$ cat src/rtl/instr_mem_fetch_pkg.sv
// Shared constants, default program image and FSM state type for the
// instruction memory fetch block.
package instr_mem_pkg;

  localparam logic [7:0] NOP_CODE = '0;

  // Default boot program: Mov R5,R10 / Mov R10,R6 / Mov R6,R5
  localparam logic [7:0] DEFAULT_PROG [3] = '{8'h5A, 8'hA6, 8'h65};

  typedef enum logic {
    BOOT,
    RUN
  } state_t;

  function automatic logic [7:0] default_image(input int unsigned idx);
    case (idx)
      0:       return DEFAULT_PROG[0];
      1:       return DEFAULT_PROG[1];
      2:       return DEFAULT_PROG[2];
      default: return NOP_CODE;
    endcase
  endfunction

endpackage

$ cat src/rtl/instr_mem_fetch_if.sv
// Fetch and program-write bus between the sequencer and instruction memory.
interface instr_mem_fetch_if #(
  parameter int IW = 8,
  parameter int AW = 8
);

  logic          fetch_req;
  logic [AW-1:0] fetch_pc;
  logic          fetch_ready;
  logic          instr_valid;
  logic [IW-1:0] instr_code;
  logic          instr_fault;
  logic          prog_we;
  logic [AW-1:0] prog_addr;
  logic [IW-1:0] prog_data;
  logic          prog_ack;
  logic          boot_done;

  modport master (
    output fetch_req, fetch_pc, prog_we, prog_addr, prog_data,
    input  fetch_ready, instr_valid, instr_code, instr_fault, prog_ack, boot_done
  );

  modport slave (
    input  fetch_req, fetch_pc, prog_we, prog_addr, prog_data,
    output fetch_ready, instr_valid, instr_code, instr_fault, prog_ack, boot_done
  );

endinterface

$ cat src/rtl/instr_mem_fetch_array.sv
// DEPTH x IW storage with one synchronous write and one synchronous read
// port. No reset: contents survive reset and are reloaded by the boot FSM.
module instr_mem_array #(
  parameter int IW    = 8,
  parameter int DEPTH = 16,
  parameter int AWI   = 4
) (
  input  logic           clk,
  input  logic           we,
  input  logic [AWI-1:0] waddr,
  input  logic [IW-1:0]  wdata,
  input  logic           re,
  input  logic [AWI-1:0] raddr,
  output logic [IW-1:0]  rdata
);

  logic [IW-1:0] mem [DEPTH];

  // Write port
  always_ff @(posedge clk) begin
    if (we) mem[waddr] <= wdata;
  end

  // Read port; rdata holds between reads
  always_ff @(posedge clk) begin
    if (re) rdata <= mem[raddr];
  end

endmodule

$ cat src/rtl/instr_mem_fetch.sv
// Loadable instruction memory: boots a default image into every word after
// reset, then serves 1-cycle-latency fetches and run-time program writes.
module instr_mem_fetch
  import instr_mem_pkg::*;
#(
  parameter int IW    = 8,
  parameter int AW    = 8,
  parameter int DEPTH = 16
) (
  input  logic               clk,
  input  logic               reset,
  instr_mem_fetch_if.slave   bus
);

  localparam int AWI = $clog2(DEPTH);
  localparam logic [AW:0]   DEPTH_W = (AW+1)'(DEPTH);
  localparam logic [AW-1:0] LAST    = AW'(DEPTH - 1);

  state_t        state;
  logic [AW-1:0] boot_cnt;
  logic          valid_r;
  logic          fault_r;
  logic          ack_r;
  logic          boot_done_r;
  logic          last_oor;
  logic [IW-1:0] rd_data;

  logic          fetch_in_range;
  logic          prog_in_range;
  logic          ready;
  logic          fetch_acc;
  logic          wr_en;
  logic [AW-1:0] wr_addr;
  logic [IW-1:0] wr_data;

  assign fetch_in_range = {1'b0, bus.fetch_pc}  < DEPTH_W;
  assign prog_in_range  = {1'b0, bus.prog_addr} < DEPTH_W;
  assign ready          = (state == RUN) && !bus.prog_we;
  assign fetch_acc      = bus.fetch_req && ready;

  // Write-port mux: boot loader owns the port in BOOT, program port in RUN
  always_comb begin
    wr_en   = 1'b0;
    wr_addr = boot_cnt;
    wr_data = IW'(default_image(32'(boot_cnt)));
    if (state == BOOT) begin
      wr_en = 1'b1;
    end else if (bus.prog_we && prog_in_range) begin
      wr_en   = 1'b1;
      wr_addr = bus.prog_addr;
      wr_data = bus.prog_data;
    end
  end

  instr_mem_array #(
    .IW    (IW),
    .DEPTH (DEPTH),
    .AWI   (AWI)
  ) u_array (
    .clk   (clk),
    .we    (wr_en),
    .waddr (wr_addr[AWI-1:0]),
    .wdata (wr_data),
    .re    (fetch_acc && fetch_in_range),
    .raddr (bus.fetch_pc[AWI-1:0]),
    .rdata (rd_data)
  );

  // Boot/run FSM with registered handshake outputs
  always_ff @(posedge clk or negedge reset) begin
    if (!reset) begin
      state       <= BOOT;
      boot_cnt    <= '0;
      valid_r     <= 1'b0;
      fault_r     <= 1'b0;
      ack_r       <= 1'b0;
      boot_done_r <= 1'b0;
      last_oor    <= 1'b1;
    end else begin
      case (state)
        BOOT: begin
          valid_r <= 1'b0;
          fault_r <= 1'b0;
          ack_r   <= 1'b0;
          if (boot_cnt == LAST) begin
            state       <= RUN;
            boot_done_r <= 1'b1;
          end else begin
            boot_cnt <= boot_cnt + 1'b1;
          end
        end
        RUN: begin
          valid_r <= fetch_acc;
          fault_r <= fetch_acc && !fetch_in_range;
          ack_r   <= bus.prog_we && prog_in_range;
          if (fetch_acc) last_oor <= !fetch_in_range;
        end
        default: state <= BOOT;
      endcase
    end
  end

  // Code comes from the array's read register; an out-of-range (or reset)
  // last fetch forces NOP, and both sources hold while no fetch is accepted.
  assign bus.instr_code  = last_oor ? IW'(NOP_CODE) : rd_data;
  assign bus.instr_valid = valid_r;
  assign bus.instr_fault = fault_r;
  assign bus.prog_ack    = ack_r;
  assign bus.boot_done   = boot_done_r;
  assign bus.fetch_ready = ready;

endmodule
$ cat src/flat_wrapper.sv
// flat-port wrapper written by rule: the top's interface ports become plain ports
module instr_mem_fetch_flat import instr_mem_pkg::*;
#(
  parameter int IW    = 8,
  parameter int AW    = 8,
  parameter int DEPTH = 16
)
  (clk, reset, bus_fetch_req, bus_fetch_pc, bus_prog_we, bus_prog_addr, bus_prog_data, bus_fetch_ready, bus_instr_valid, bus_instr_code, bus_instr_fault, bus_prog_ack, bus_boot_done);
  instr_mem_fetch_if #(.IW(IW), .AW(AW)) bus_i ();
  input  logic clk;
  input  logic reset;
  input wire logic [$bits(bus_i.fetch_req)-1:0] bus_fetch_req;
  input wire logic [$bits(bus_i.fetch_pc)-1:0] bus_fetch_pc;
  input wire logic [$bits(bus_i.prog_we)-1:0] bus_prog_we;
  input wire logic [$bits(bus_i.prog_addr)-1:0] bus_prog_addr;
  input wire logic [$bits(bus_i.prog_data)-1:0] bus_prog_data;
  output wire logic [$bits(bus_i.fetch_ready)-1:0] bus_fetch_ready;
  output wire logic [$bits(bus_i.instr_valid)-1:0] bus_instr_valid;
  output wire logic [$bits(bus_i.instr_code)-1:0] bus_instr_code;
  output wire logic [$bits(bus_i.instr_fault)-1:0] bus_instr_fault;
  output wire logic [$bits(bus_i.prog_ack)-1:0] bus_prog_ack;
  output wire logic [$bits(bus_i.boot_done)-1:0] bus_boot_done;
  assign bus_i.fetch_req = bus_fetch_req;
  assign bus_i.fetch_pc = bus_fetch_pc;
  assign bus_i.prog_we = bus_prog_we;
  assign bus_i.prog_addr = bus_prog_addr;
  assign bus_i.prog_data = bus_prog_data;
  assign bus_fetch_ready = bus_i.fetch_ready;
  assign bus_instr_valid = bus_i.instr_valid;
  assign bus_instr_code = bus_i.instr_code;
  assign bus_instr_fault = bus_i.instr_fault;
  assign bus_prog_ack = bus_i.prog_ack;
  assign bus_boot_done = bus_i.boot_done;
  instr_mem_fetch #(.IW(IW), .AW(AW), .DEPTH(DEPTH)) u_core (.clk(clk), .reset(reset), .bus(bus_i));
endmodule
$ cat config.mk
export PLATFORM = ihp-sg13g2
export DESIGN_NAME = instr_mem_fetch_flat
export DESIGN_NICKNAME = d
export VERILOG_FILES = /design/src/rtl/instr_mem_fetch_pkg.sv /design/src/rtl/instr_mem_fetch_if.sv /design/src/rtl/instr_mem_fetch_array.sv /design/src/rtl/instr_mem_fetch.sv /design/src/flat_wrapper.sv
export SDC_FILE = /design/constraint.sdc
export NUM_CORES = 1
export LEC_CHECK = 0
export BUFFER_PORTS_ARGS = -buffer_cell sg13g2_buf_2
export CAP_MARGIN = 20
export CELL_PAD_IN_SITES_DETAIL_PLACEMENT = 0
export CELL_PAD_IN_SITES_GLOBAL_PLACEMENT = 2
export CORE_ASPECT_RATIO = 1.2
export CORE_MARGIN = 20
export CORE_UTILIZATION = 45
export CTS_CLUSTER_DIAMETER = 100
export CTS_CLUSTER_SIZE = 8
export DETAILED_ROUTE_END_ITERATION = 7
export PLACE_DENSITY_LB_ADDON = 0.1
export SLEW_MARGIN = 20
export SYNTH_ARGS = -nofsm -noshare
export SYNTH_HDL_FRONTEND = slang
export SYNTH_SLANG_ARGS = --single-unit
$ cat constraint.sdc
create_clock -name clk -period 1.77 [get_ports clk]
set_clock_uncertainty 0.1 [all_clocks]
set_input_delay 0 -clock clk [delete_from_list [all_inputs] [get_ports clk]]
set_output_delay 0 -clock clk [all_outputs]
set_load 0.02 [all_outputs]
$ cat ihp-sg13g2_excerpts/config.mk
# From ihp-sg13g2/config.mk (excerpt)
# The design's config.mk overrides what is set with ?=.
export DONT_USE_CELLS += \
sg13g2_lgcp_1 \
sg13g2_sighold \
sg13g2_slgcp_1 \
sg13g2_dfrbp_2
export MIN_ROUTING_LAYER    ?= Metal2
export MAX_ROUTING_LAYER    ?= Metal5
$ cat ihp-sg13g2_excerpts/tech.lef
# From ihp-sg13g2/lef/sg13g2_tech.lef (excerpt)
LAYER Metal1
  TYPE ROUTING ;
  DIRECTION HORIZONTAL ;
  PITCH 0.42 ;
  WIDTH 0.16 ;
END Metal1
LAYER Metal2
  TYPE ROUTING ;
  DIRECTION VERTICAL ;
  PITCH 0.48 ;
  WIDTH 0.20 ;
END Metal2
LAYER Metal3
  TYPE ROUTING ;
  DIRECTION HORIZONTAL ;
  PITCH 0.42 ;
  WIDTH 0.20 ;
END Metal3
LAYER Metal4
  TYPE ROUTING ;
  DIRECTION VERTICAL ;
  PITCH 0.48 ;
  WIDTH 0.20 ;
END Metal4
LAYER Metal5
  TYPE ROUTING ;
  DIRECTION HORIZONTAL ;
  PITCH 0.42 ;
  WIDTH 0.20 ;
END Metal5
# From ihp-sg13g2/lef/sg13g2_stdcell.lef (excerpt)
SITE CoreSite
  CLASS CORE ;
  SIZE 0.48 BY 3.78 ;
END CoreSite
$ cat ihp-sg13g2_excerpts/setRC.tcl
# From ihp-sg13g2/setRC.tcl (excerpt)
# Resistance in kohm and capacitance in pF, per um of wire. Final timing uses extracted values instead.
set_layer_rc -layer Metal2 -resistance 2.53519E-03 -capacitance 1.69121E-04
set_layer_rc -layer Metal3 -resistance 1.54329E-03 -capacitance 1.82832E-04
set_layer_rc -layer Metal4 -resistance 6.31424E-04 -capacitance 1.66454E-04
set_layer_rc -layer Metal5 -resistance 6.84051E-04 -capacitance 8.57431E-05
set_wire_rc -signal -resistance 2.07259E-03 -capacitance 1.73072E-04
set_wire_rc -clock -resistance 2.48603E-03 -capacitance 1.44812E-04
$ cat ihp-sg13g2_excerpts/cells.lib
/* An excerpt, not the whole library; the values are those that the flow read. Cells: for some kinds
   of gate, the type with the most total area after synthesis of the first run. Some cells of the
   worst setup path after layout of the first run are included. Some of that path's arcs have their
   delay table, with only the index points near the path's slews and loads. Other cells, attributes
   and tables are omitted. */
/* ihp-sg13g2/lib/sg13g2_stdcell_typ_1p20V_25C.lib */
library (sg13g2_stdcell_typ_1p20V_25C) {
  delay_model : table_lookup;
  capacitive_load_unit (1,pf);
  leakage_power_unit : "1pW";
  time_unit : "1ns";
  voltage_unit : "1V";
  nom_temperature : 25;
  nom_voltage : 1.2;
  operating_conditions (sg13g2_stdcell_typ_1p20V_25C) {
    process : 1;
    temperature : 25;
    voltage : 1.2;
  }
  lu_table_template (TIMING_DELAY_7x7ds1) {
    variable_1 : input_net_transition;
    variable_2 : total_output_net_capacitance;
  }
  cell (sg13g2_buf_1) {
    area : 7.2576;
    pin (X) {
      direction : "output";
      function : "A";
      max_capacitance : 0.3;
      timing () {
        related_pin : "A";
        timing_sense : positive_unate;
        timing_type : combinational;
        cell_rise (TIMING_DELAY_7x7ds1) {
          index_1 ("0.0186, 0.0966");
          index_2 ("0.001, 0.0234");
          values ( \
            "0.0497009, 0.115315", \
            "0.0829743, 0.149228" \
          );
        }
      }
    }
    pin (A) {
      direction : "input";
      capacitance : 0.00226339;
      rise_capacitance : 0.00229273;
      fall_capacitance : 0.00223405;
    }
  }
  cell (sg13g2_buf_2) {
    area : 9.072;
    cell_leakage_power : 181.545;
    pin (X) {
      direction : "output";
      function : "A";
      max_capacitance : 0.6;
      timing () {
        related_pin : "A";
        timing_sense : positive_unate;
        timing_type : combinational;
        cell_rise (TIMING_DELAY_7x7ds1) {
          index_1 ("0.0186, 0.0966");
          index_2 ("0.001, 0.0468");
          values ( \
            "0.0560683, 0.126202", \
            "0.0935084, 0.164723" \
          );
        }
      }
    }
    pin (A) {
      direction : "input";
      capacitance : 0.00261926;
      rise_capacitance : 0.002663;
      fall_capacitance : 0.00257552;
    }
  }
  cell (sg13g2_dfrbpq_1) {
    area : 48.9888;
    cell_leakage_power : 510.516;
    pin (Q) {
      direction : "output";
      function : "IQ";
      max_capacitance : 0.3;
      timing () {
        related_pin : "CLK";
        timing_sense : non_unate;
        timing_type : rising_edge;
        cell_rise (TIMING_DELAY_7x7ds1) {
          index_1 ("0.0186, 0.0966, 0.174");
          index_2 ("0.001, 0.0234");
          values ( \
            "0.156312, 0.221556", \
            "0.193883, 0.259702", \
            "0.219552, 0.28525" \
          );
        }
      }
    }
    pin (CLK) {
      direction : "input";
      capacitance : 0.00276968;
      rise_capacitance : 0.00296935;
      fall_capacitance : 0.00253673;
    }
    pin (D) {
      direction : "input";
      capacitance : 0.00141962;
      rise_capacitance : 0.00140953;
      fall_capacitance : 0.00142972;
    }
    pin (RESET_B) {
      direction : "input";
      capacitance : 0.00508666;
      rise_capacitance : 0.00509659;
      fall_capacitance : 0.00507838;
    }
    ff (IQ,IQN) {
      clear : "RESET_B'";
      clocked_on : "CLK";
      next_state : "D";
    }
  }
  cell (sg13g2_mux2_1) {
    area : 18.144;
    cell_leakage_power : 246.339;
    pin (X) {
      direction : "output";
      function : "(!S*A0)+(S*A1)";
      max_capacitance : 0.3;
    }
    pin (A0) {
      direction : "input";
      capacitance : 0.00278055;
      rise_capacitance : 0.00282301;
      fall_capacitance : 0.00273808;
    }
    pin (A1) {
      direction : "input";
      capacitance : 0.00288461;
      rise_capacitance : 0.0029269;
      fall_capacitance : 0.00284232;
    }
    pin (S) {
      direction : "input";
      capacitance : 0.00505031;
      rise_capacitance : 0.00509659;
      fall_capacitance : 0.00500403;
    }
  }
  cell (sg13g2_nand2_1) {
    area : 7.2576;
    cell_leakage_power : 81.2456;
    pin (Y) {
      direction : "output";
      function : "!(A*B)";
      max_capacitance : 0.3;
      timing () {
        related_pin : "B";
        timing_sense : negative_unate;
        timing_type : combinational;
        cell_fall (TIMING_DELAY_7x7ds1) {
          index_1 ("0.0186, 0.0966, 0.174");
          index_2 ("0.001, 0.0234");
          values ( \
            "0.0350609, 0.128175", \
            "0.0596944, 0.16506", \
            "0.0739712, 0.196359" \
          );
        }
      }
    }
    pin (A) {
      direction : "input";
      capacitance : 0.00288593;
      rise_capacitance : 0.00292764;
      fall_capacitance : 0.00284422;
    }
    pin (B) {
      direction : "input";
      capacitance : 0.00297812;
      rise_capacitance : 0.00309603;
      fall_capacitance : 0.0028602;
    }
  }
  cell (sg13g2_nor2_1) {
    area : 7.2576;
    pin (Y) {
      direction : "output";
      function : "!(A+B)";
      max_capacitance : 0.3;
      timing () {
        related_pin : "A";
        timing_sense : negative_unate;
        timing_type : combinational;
        cell_rise (TIMING_DELAY_7x7ds1) {
          index_1 ("0.0186, 0.0966");
          index_2 ("0.001, 0.0234");
          values ( \
            "0.0419479, 0.172917", \
            "0.0656106, 0.20404" \
          );
        }
      }
    }
    pin (A) {
      direction : "input";
      capacitance : 0.00304068;
      rise_capacitance : 0.00301218;
      fall_capacitance : 0.00306918;
    }
    pin (B) {
      direction : "input";
      capacitance : 0.00291906;
      rise_capacitance : 0.00299277;
      fall_capacitance : 0.00284534;
    }
  }
  cell (sg13g2_o21ai_1) {
    area : 9.072;
    cell_leakage_power : 126.64;
    pin (Y) {
      direction : "output";
      function : "!((A1+A2)*B1)";
      max_capacitance : 0.3;
    }
    pin (A1) {
      direction : "input";
      capacitance : 0.00337155;
      rise_capacitance : 0.00346418;
      fall_capacitance : 0.00327892;
    }
    pin (A2) {
      direction : "input";
      capacitance : 0.0033406;
      rise_capacitance : 0.00352754;
      fall_capacitance : 0.00315366;
    }
    pin (B1) {
      direction : "input";
      capacitance : 0.00320963;
      rise_capacitance : 0.00329962;
      fall_capacitance : 0.00311964;
    }
  }
}
# Word level (Yosys, flattened, before mapping)
# Memories as Yosys holds them, arrays and structs flattened. A register that Yosys moved wholly into a read port is not among the register bits.
# Index checks and enable logic that the tools add are counted.
# word_totals
register_bits	14
ram_bits	128
input_bits	28
output_inout_bits	13
elab_cells	42
n_memories	1
# op_classes
add_sub_neg	1
n_lt_le_gt_ge	2
eq_ne	3
n_mux	15
bitwise_logic	2
reduce_logical	11
# memory_table
name	words	width	read_ports	rd_ports_with_merged_regs	wr	line	rtl
u_core.u_array.mem	16	8	1	1	1	instr_mem_fetch_array.sv:17	logic [IW-1:0] mem [DEPTH];
# op_table
operator	count
2-to-1 mux 8 bit	3
one-hot mux 8 bit (3 select lines)	1
< comparator 8 x 5 -> 1 bit, second input constant	2
adder 8 x 1 -> 8 bit, second input constant	1
equality test 8 x 1 -> 1 bit, second input constant	1
equality test 8 x 2 -> 1 bit, second input constant	1
equality test 8 x 4 -> 1 bit, second input constant	1
logical NOT 8 bit	1
2-to-1 mux 4 bit	2
2-to-1 mux 1 bit	6
one-hot mux 1 bit (2 select lines)	3
AND reduction 2 bit	3
logical AND 1 bit	5
logical NOT 1 bit	2
NOT 1 bit	2

# Logic depth before layout (Yosys ltp)
# Gate-level depths: netlist of the first run.
# logic_depth
word_depth	6
ltp_mapped	9

# By module
# Synthesis of the first run repeated with hierarchy kept, for this count alone.
# hier_totals
cells_unflattened	518
area_unflattened_um2	13459.0
# by_module_without_submodules
module	n_inst	cells_per_inst	area_per_inst_um2
instr_mem_array	1	420	11762.5
instr_mem_fetch	1	98	1696.5

# Worst setup path before layout of the first run
# Ideal clock, no wire load.
# synth_timing
kind	reg-to-reg
from	register u_core.state
to	memory u_core.u_array.mem[15][1]
arrival_time_ns	1.173
setup_slack_ns	0.375
stages_incl_launch_ff	9
path_buffers	3
cell_sequence	dfrbpq_1 buf_8 nand2b_2 nor4_2 buf_8 and3_2 a21o_1 buf_4 mux2_1
# synth_between
elab_chain_len	3
# synth_lines
element	line	rtl
start: declaration	instr_mem_fetch.sv:19	state_t state;
start signal: assignment	instr_mem_fetch.sv:72	state <= BOOT;
start signal: assignment	instr_mem_fetch.sv:86	state <= RUN;
start signal: assignment	instr_mem_fetch.sv:98	default: state <= BOOT;
2-to-1 mux 1 bit	instr_mem_fetch.sv:46	if (state == BOOT) begin
2-to-1 mux 1 bit	instr_mem_fetch_array.sv:21	if (we) mem[waddr] <= wdata;
2-to-1 mux 1 bit (not written as such)	instr_mem_fetch_array.sv:21	
end: declaration	instr_mem_fetch_array.sv:17	
# Several ways; a longest one is shown, not always the timed one.

# Worst setup path in the final report of the first run
# layout_timing
from	register u_core.state
to	register u_core.fault_r, in the netlist u_core.bus.instr_fault
# layout_between
elab_chain_len	4
# layout_lines
element	line	rtl
logical AND 1 bit	instr_mem_fetch.sv:38	assign ready = (state == RUN) && !bus.prog_we;
logical AND 1 bit	instr_mem_fetch.sv:39	assign fetch_acc = bus.fetch_req && ready;
logical AND 1 bit	instr_mem_fetch.sv:94	fault_r <= fetch_acc && !fetch_in_range;
one-hot mux 1 bit (2 select lines) (*)	instr_mem_fetch.sv:80	case (state)
end signal: assignment	instr_mem_fetch.sv:94	
end: declaration	instr_mem_fetch.sv:22	logic fault_r;
# Mark *: on every way between the ends. The rest lies on a longest branch, timed or not.
# A chain may end at the register's enable or synchronous reset.

# Use of the excerpt's cells after synthesis of the first run
# synth_cells_by_type
lib_cell	count	total_area_um2
dfrbpq_1	150	7348.3
mux2_1	138	2503.9
nand2_1	34	246.8
buf_2	25	226.8
o21ai_1	24	217.7
buf_1	14	101.6
nor2_1	8	58.1
other types (23)	140	2427.4
all cells	533	13130.5

# Cell delays on the worst setup path of the routed design of the first run
# Extracted parasitics: loads include the wires, and delays are computed at the effective capacitance, not at the whole load.
# layout_launch
kind	reg-to-reg
launch_clock_arrival_ns	0.3640
# layout_path_arcs
lib_cell	arc	edges	wire_delay_in_ns	input_slew_ns	fanout	output_load_pF	cell_delay_ns
dfrbpq_1	CLK->Q	rise->rise	0.0000	0.0242	2	0.0096	0.1841
buf_2	A->X	rise->rise	0.0000	0.0486	8	0.0415	0.1324
nor2b_1	B_N->Y	rise->rise	0.0001	0.0934	2	0.0092	0.1521
buf_1	A->X	rise->rise	0.0000	0.0914	2	0.0106	0.1090
nand2_1	B->Y	rise->fall	0.0001	0.0530	1	0.0035	0.0568
dlygate4sd3_1	A->X	fall->fall	0.0000	0.0346	2	0.0094	0.3970
nor2_1	A->Y	fall->rise	0.0001	0.0553	1	0.0020	0.0589
dlygate4sd3_1	A->X	rise->rise	0.0000	0.0400	1	0.0034	0.3645
# layout_capture
arrival_time_ns	1.8194
required_time_ns	1.9187
setup_slack_ns	0.0994

==> results.json, run 1 <==
{
  "status": "finished, violations left",
  "violations": "max-fanout violations",
  "drv_fanout": 1,
  "rsz0062_at_grt": "no",
  "worstPathRequired_ps": 1920,
  "avgViaCountPerCell": 5.84,
  "core_mm2": 0.0282,
  "die_w_um": 196,
  "final_util_pct": 57.6,
  "cp-startpoint": "u_core.state",
  "die_h_um": 227,
  "final_common_cell": "dfrbpq_1",
  "yosysTopAreaCell": "dfrbpq_1",
  "cp-endpoint": "u_core.bus.instr_fault",
  "io_buffers": 40,
  "slew_headroom_pct": 85.9,
  "synth_area_per_cell_um2": 24.6,
  "synthFlopType": "dfrbpq_1",
  "yosys.area.top_type_share_pct": 56.0,
  "max-cap-violations": 0,
  "rows": 48,
  "clk_path_buf_depth": 3,
  "r2r_slack_ps": 100,
  "cp_slowest_cell": "dlygate4sd3_1",
  "cts-root-buf": "buf_8",
  "drtAntennaViolNets": 0,
  "final-setup-viol-count": 0,
  "final_nets": 814,
  "synthesis.area_mm2": 0.0131,
  "clock_latency_ps": 370,
  "drv_slew": 0,
  "synth_cells": 533,
  "r2r_cells": 7,
  "routed_wirelength_mm": 24.3,
  "die-area_mm2": 0.0445,
  "grt_pass1_wl_mm": 37.3,
  "synth_seq_area_share_pct": 56.0,
  "numClockSinks": 150,
  "synthDistinctLibCells": 30,
  "powerDensity_mw_per_mm2": 540,
  "pin_count": 41,
  "setup_tns_ps": 0,
  "worstMarginPinSlew_ps": 353,
  "cts_setup_buffers": 0,
  "globalRouteOverflowTotal": 0,
  "worstSetupPathType": "flip-flop to flip-flop",
  "grt_max_degree": 17,
  "yosysWarnings": 1,
  "min_path_type": "input pin to flip-flop",
  "critPathMaxFanout": 8,
  "layout_common_cells": "dfrbpq_1, mux2_1, tiehi",
  "cts_tree": "done",
  "avgRoutedWirePerCell_um": 30.6,
  "hold_violations": 0,
  "max_stage_delay_ps": 400,
  "initial_utilization_pct": 46.5,
  "path_cells": "buf_2, nor2b_1, buf_1, nand2_1, dlygate4sd3_1, nor2_1, dlygate4sd3_1",
  "arrival_ps": 1820,
  "place.gp.congestion": 0.490,
  "grt_pass1_vias": 5099,
  "p_leak_uw": 0.862,
  "crit-reg2reg-launch": "u_core.state",
  "htree_levels": 5,
  "cts_made_buffers": 49,
  "netlist_top_cells_area": "dfrbpq_1, mux2_1, mux4_1",
  "synth_seq_cells": 150,
  "rr_endpoint": "u_core.bus.instr_fault",
  "finalCritPeriodShare_pct": 94.4,
  "route.detailed.drc": 0,
  "cp-end-kind": "flip-flop",
  "dr.pass1.iters": 4,
  "fin_crit_ps": 1670,
  "hpwl_mm": 17.5,
  "fmax_mhz": 599,
  "setup_ws_ps": 99.4,
  "n_tap_cell": 0,
  "diodes": 0,
  "grt_antenna_before_repair": 0,
  "post-place-ws_ps": 186,
  "areaGrowthSynthToFinish_pct": 23.8,
  "grt_usage_pct": 7.50,
  "drtIter0Drc": 143,
  "vias": 4634,
  "start_kind": "flip-flop",
  "crit_top_cell": "dlygate4sd3_1",
  "clkTransAtPathRegs_ps": 30,
  "drive_gt1_share_pct": 15.2,
  "peakVddDrop_mv": 4.23
}
[critical path, delay by kind of cell, from the launching register on]
kind,cells,cell delay (ps)
simple gates,3,270
buf+inv,4,1000
flops,1,180
[per-layer routing]
layer | vias to the layer above | routed length (µm) | global-route usage, %
Metal5 | - | 0 | 0
Metal4 | 0 | 240 | 0
Metal3 | 52 | 10500 | 11.7
Metal2 | 2141 | 13600 | 19.2
Metal1 | 2441 | - | -
[state kept, by name, summed over array words and instances, names as in the netlist]
| signal | cells |
|---|---|
| u_core.boot_cnt | 8 |
| u_core.last_oor | 1 |
| u_core.bus.instr_fault | 1 |
| u_core.bus.boot_done | 1 |
| u_core.u_array.mem | 128 |
| u_core.state | 1 |
| u_core.bus.instr_valid | 1 |
| u_core.u_array.rdata | 8 |
| u_core.bus.prog_ack | 1 |
[synth_stat cells (4+ instances only)]
cell type / number
nand3_1: 11
nor3_1: 6
nand2_1: 34
nor2_1: 8
a21o_1: 9
buf_2: 25
and2_1: 11
mux4_1: 32
buf_1: 14
xnor2_1: 5
nor2b_1: 7
o21ai_1: 24
dfrbpq_1: 150
buf_8: 4
mux2_1: 138
a22oi_1: 7
nand2b_1: 11
inv_1: 8
buf_4: 11
a21oi_1: 4
[cells by family after synthesis]
kind of cell,after synthesis,synth area share [%]
AO/OA/AOI/OAI,44,3.38
XOR/XNOR,5,0.553
buffers and inverters,62,4.77
flip-flops,150,56.0
multiplexers,170,28.4
other,1,0.0553
AND/OR/NAND/NOR,101,6.92
[how the worst min path moves through the flow]
stage	from	to	slack, ps	cells past startpoint
finish	bus_fetch_pc[3]	u_core.u_array.rdata[6]	30	5
global route	bus_fetch_pc[3]	u_core.u_array.rdata[6]	7	5
CTS	bus_fetch_pc[3]	u_core.u_array.rdata[6]	30	5
detailed placement	bus_prog_addr[6]	u_core.bus.prog_ack	70	2
global placement	bus_prog_addr[7]	u_core.bus.prog_ack	70	2
floorplan	bus_prog_we	bus_fetch_ready	-30	1
[final cells by class]
| type | instances | area, µm² |
|---|---|---|
| Fill cell | 1421 | 12000 |
| Sequential cell | 150 | 7350 |
| Multi-Input combinational cell | 320 | 5150 |
| Clock buffer | 49 | 1500 |
| Timing Repair Buffer | 121 | 1170 |
| Tie cell | 136 | 987 |
| Clock inverter | 10 | 54.4 |
| Inverter | 8 | 43.5 |
[stage by stage]
stage / cells / power [µW] / hold WS, ps / area (µm²)
finish: 794 / 8780 / 29.9 / 16300
global route: 794 / 9000 / 6.65 / 16300
CTS: 794 / 8810 / 26.1 / 16300
detailed placement: 717 / 4900 / 73.4 / 14400
global placement: 717 / 4900 / 68.1 / 14400
floorplan: 668 / 4830 / -32.2 / 14100
[power breakdown]
part / total [µW] / switching [µW] / internal, µW
Sequential: 4600 / 12.1 / 4590
Clock: 3890 / 1190 / 2700
Combinational: 288 / 134 / 153
[timing repair]
| item | CTS | global route |
|---|---|---|
| gates resized for setup | 0 | 1 |
| hold buffers | 18 | 0 |
| hold endpoints to repair | 50 | 0 |
| setup endpoints to repair | 0 | 1 |
Note: power is estimated with default switching activity, not from simulation.
==> inputs of run 2 (changes only) <==
--- a/config.mk
+++ b/config.mk
@@ -9,7 +9,7 @@
 export CAP_MARGIN = 20
 export CELL_PAD_IN_SITES_DETAIL_PLACEMENT = 0
 export CELL_PAD_IN_SITES_GLOBAL_PLACEMENT = 2
-export CORE_ASPECT_RATIO = 1.2
+export CORE_ASPECT_RATIO = 0.8
 export CORE_MARGIN = 20
 export CORE_UTILIZATION = 45
 export CTS_CLUSTER_DIAMETER = 100
==> run 2 against run 1 <==
  * The flow still finishes with violations (max-fanout violations)
  * Sequential cell count is the same
  * Register-to-register slack improved by 110 ps
  * Total power decreased by 0.30%
  * Fmax is 6.9% higher
  * Routed wire length decreased by 3.1%
  * Cell count decreased by 1.4%
  * Sequential power about the same
  * Via count fell by 3.1%
  * Count of clock-buffer cells in the layout unchanged
  * First-iteration DRC count is 26% higher
  * Largest cell class unchanged
  * Highest routed layer is now Metal5
==> results.json, run 2 (same netlist as run 1, synthesis figures left out) <==
{
  "fin_crit_ps": 1560,
  "stdcell_count": 783,
  "finalCritPeriodShare_pct": 88.3,
  "hold_violations": 0,
  "rsz0062_at_grt": "no",
  "min_delay_worst_endpoint": "u_core.u_array.mem[15][1]",
  "avgRoutedWirePerCell_um": 30.1,
  "min_path_type": "input pin to flip-flop",
  "cts_made_buffers": 49,
  "drtIter0Drc": 180,
  "wl_metal4_um": 193,
  "post-place-ws_ps": 217,
  "p_leak_uw": 0.861,
  "seq_area_mm2": 0.00735,
  "wl_metal2_mm": 11.8,
  "rows": 39,
  "cts_resized": 0,
  "areaGrowthSynthToFinish_pct": 22.9,
  "pwr-share-comb_pct": 3.2,
  "seqPwrFrac_pct": 52.6,
  "core_mm2": 0.0281,
  "min-delay-start": "bus_prog_data[1]",
  "top_regs": "u_core.u_array.mem: 128 flops, u_core.boot_cnt: 8 flops, u_core.u_array.rdata: 8 flops",
  "hold_depth": 4,
  "peakVddDrop_mv": 4.89,
  "clk_path_buf_depth": 3,
  "cts-root-buf": "buf_8",
  "clock_latency_ps": 370,
  "layout_common_cells": "dfrbpq_1, mux2_1, tiehi",
  "diodes": 0,
  "max-cap-violations": 0,
  "drive_gt1_share_pct": 15.6,
  "hpwl_mm": 17.4,
  "arrival_ps": 1710,
  "r2r_cells": 7,
  "vias": 4490,
  "p_clk_share_pct": 44.2,
  "routed_wirelength_mm": 23.5,
  "pin_count": 41,
  "grt_max_degree": 17,
  "cp-end-kind": "flip-flop",
  "final_common_cell": "dfrbpq_1",
  "io_buffers": 40,
  "critPathMaxFanout": 8,
  "grt_pass1_vias": 5049,
  "final_nets": 803,
  "post-place-cells": 711,
  "clkTransAtPathRegs_ps": 30,
  "final-setup-viol-count": 0,
  "setup_tns_ps": 0,
  "regMostFlops": "u_core.u_array.mem",
  "slew_headroom_pct": 84.5,
  "globalRouteOverflowTotal": 0,
  "drv_fanout": 1,
  "rr_endpoint": "u_core.u_array.mem[3][7]",
  "place.gp.congestion": 0.503,
  "multi_input_area_mm2": 0.00515,
  "violations": "max-fanout violations",
  "final_util_pct": 57.5,
  "switching_power_uw": 1320,
  "drtAntennaViolNets": 0,
  "start_kind": "flip-flop",
  "htree_levels": 5,
  "die_w_um": 231,
  "initial_utilization_pct": 46.7,
  "powerDensity_mw_per_mm2": 542,
  "die-area_mm2": 0.0445,
  "numClockSinks": 150,
  "grt_pass1_wl_mm": 36.7,
  "worstMarginPinSlew_ps": 389,
  "worstPathRequired_ps": 1910,
  "drv_slew": 0,
  "r2r_slack_ps": 210,
  "dr.pass1.iters": 4,
  "largest_reg_flops": 128,
  "swShare_pct": 15.1,
  "intPower_uw": 7430,
  "setup_ws_ps": 207,
  "avgViaCountPerCell": 5.73,
  "cp-startpoint": "u_core.state",
  "worstSetupPathType": "flip-flop to flip-flop",
  "die_h_um": 193,
  "wl_metal3_mm": 11.5,
  "grt_usage_pct": 7.34,
  "crit-reg2reg-launch": "u_core.state",
  "fmax_mhz": 640,
  "n_tap_cell": 0,
  "fillers": 1412,
  "cts_tree": "done",
  "route.detailed.drc": 0,
  "grt_antenna_before_repair": 0,
  "status": "finished, violations left"
}
## run 2: cell count changes in the layout (fill, tap and decap cells not counted), sizes merged
cell         delta
dlygate4sd3     -5
buf             -6
## run 2: final cells by class
cell class	instances	area share, %
inverters	8	0.270
tie cells	136	6.11
repair buffers	110	6.54
flip-flops and latches	150	45.5
clock buffers	49	9.32
clock inverters	10	0.337
multi-input cells	320	31.9
## run 2: worst max path at each step
stage / depth (start not counted) / end
2_1_floorplan: 8 / u_core.u_array.mem[15][1]
6_report: 7 / u_core.u_array.mem[3][7]
3_5_place_dp: 7 / u_core.u_array.mem[6][0]
5_1_grt: 6 / u_core.u_array.mem[3][7]
4_1_cts: 6 / u_core.u_array.mem[8][2]
3_3_place_gp: 6 / u_core.u_array.mem[11][2]
## run 2: critical path, stage by stage (launching register included)
cell	delay, ps
dfrbpq_1	200
nand2b_2	50
nor4_2	290
buf_1	220
nor4_1	80
a21o_1	210
buf_2	160
mux2_1	140
## run 2: per-stage QoR
step,total power (µW),hold slack (ps),area (µm²)
2_1_floorplan,4830,-32.2,14100
3_3_place_gp,4900,74.7,14400
3_5_place_dp,4900,86.5,14400
4_1_cts,8790,11.8,16100
5_1_grt,8990,30.2,16100
6_report,8750,35.6,16100
## run 2: power by group through the flow
stage	clock network, µW	registers (µW)	logic (µW)
2_1_floorplan	0	4640	191
3_3_place_gp	0	4640	260
3_5_place_dp	0	4640	261
4_1_cts	3910	4600	277
5_1_grt	4080	4610	305
6_report	3870	4600	279
## run 2: timing repair
item | 4_1_cts | 5_1_grt
setup buffers | 0 | 0
endpoints found under the hold margin | 22 | 0
setup endpoints to repair | 0 | 0
hold buffers | 13 | 0
## run 2: metal layers
| metal | GRT usage, % | up-vias | part of all wire, % |
|---|---|---|---|
| Metal4 | 0.141 | 3 | 0.82 |
| Metal3 | 12.9 | 26 | 49 |
| Metal1 | - | 2411 | - |
| Metal5 | 0 | - | 0.34 |
| Metal2 | 16.8 | 2050 | 50 |
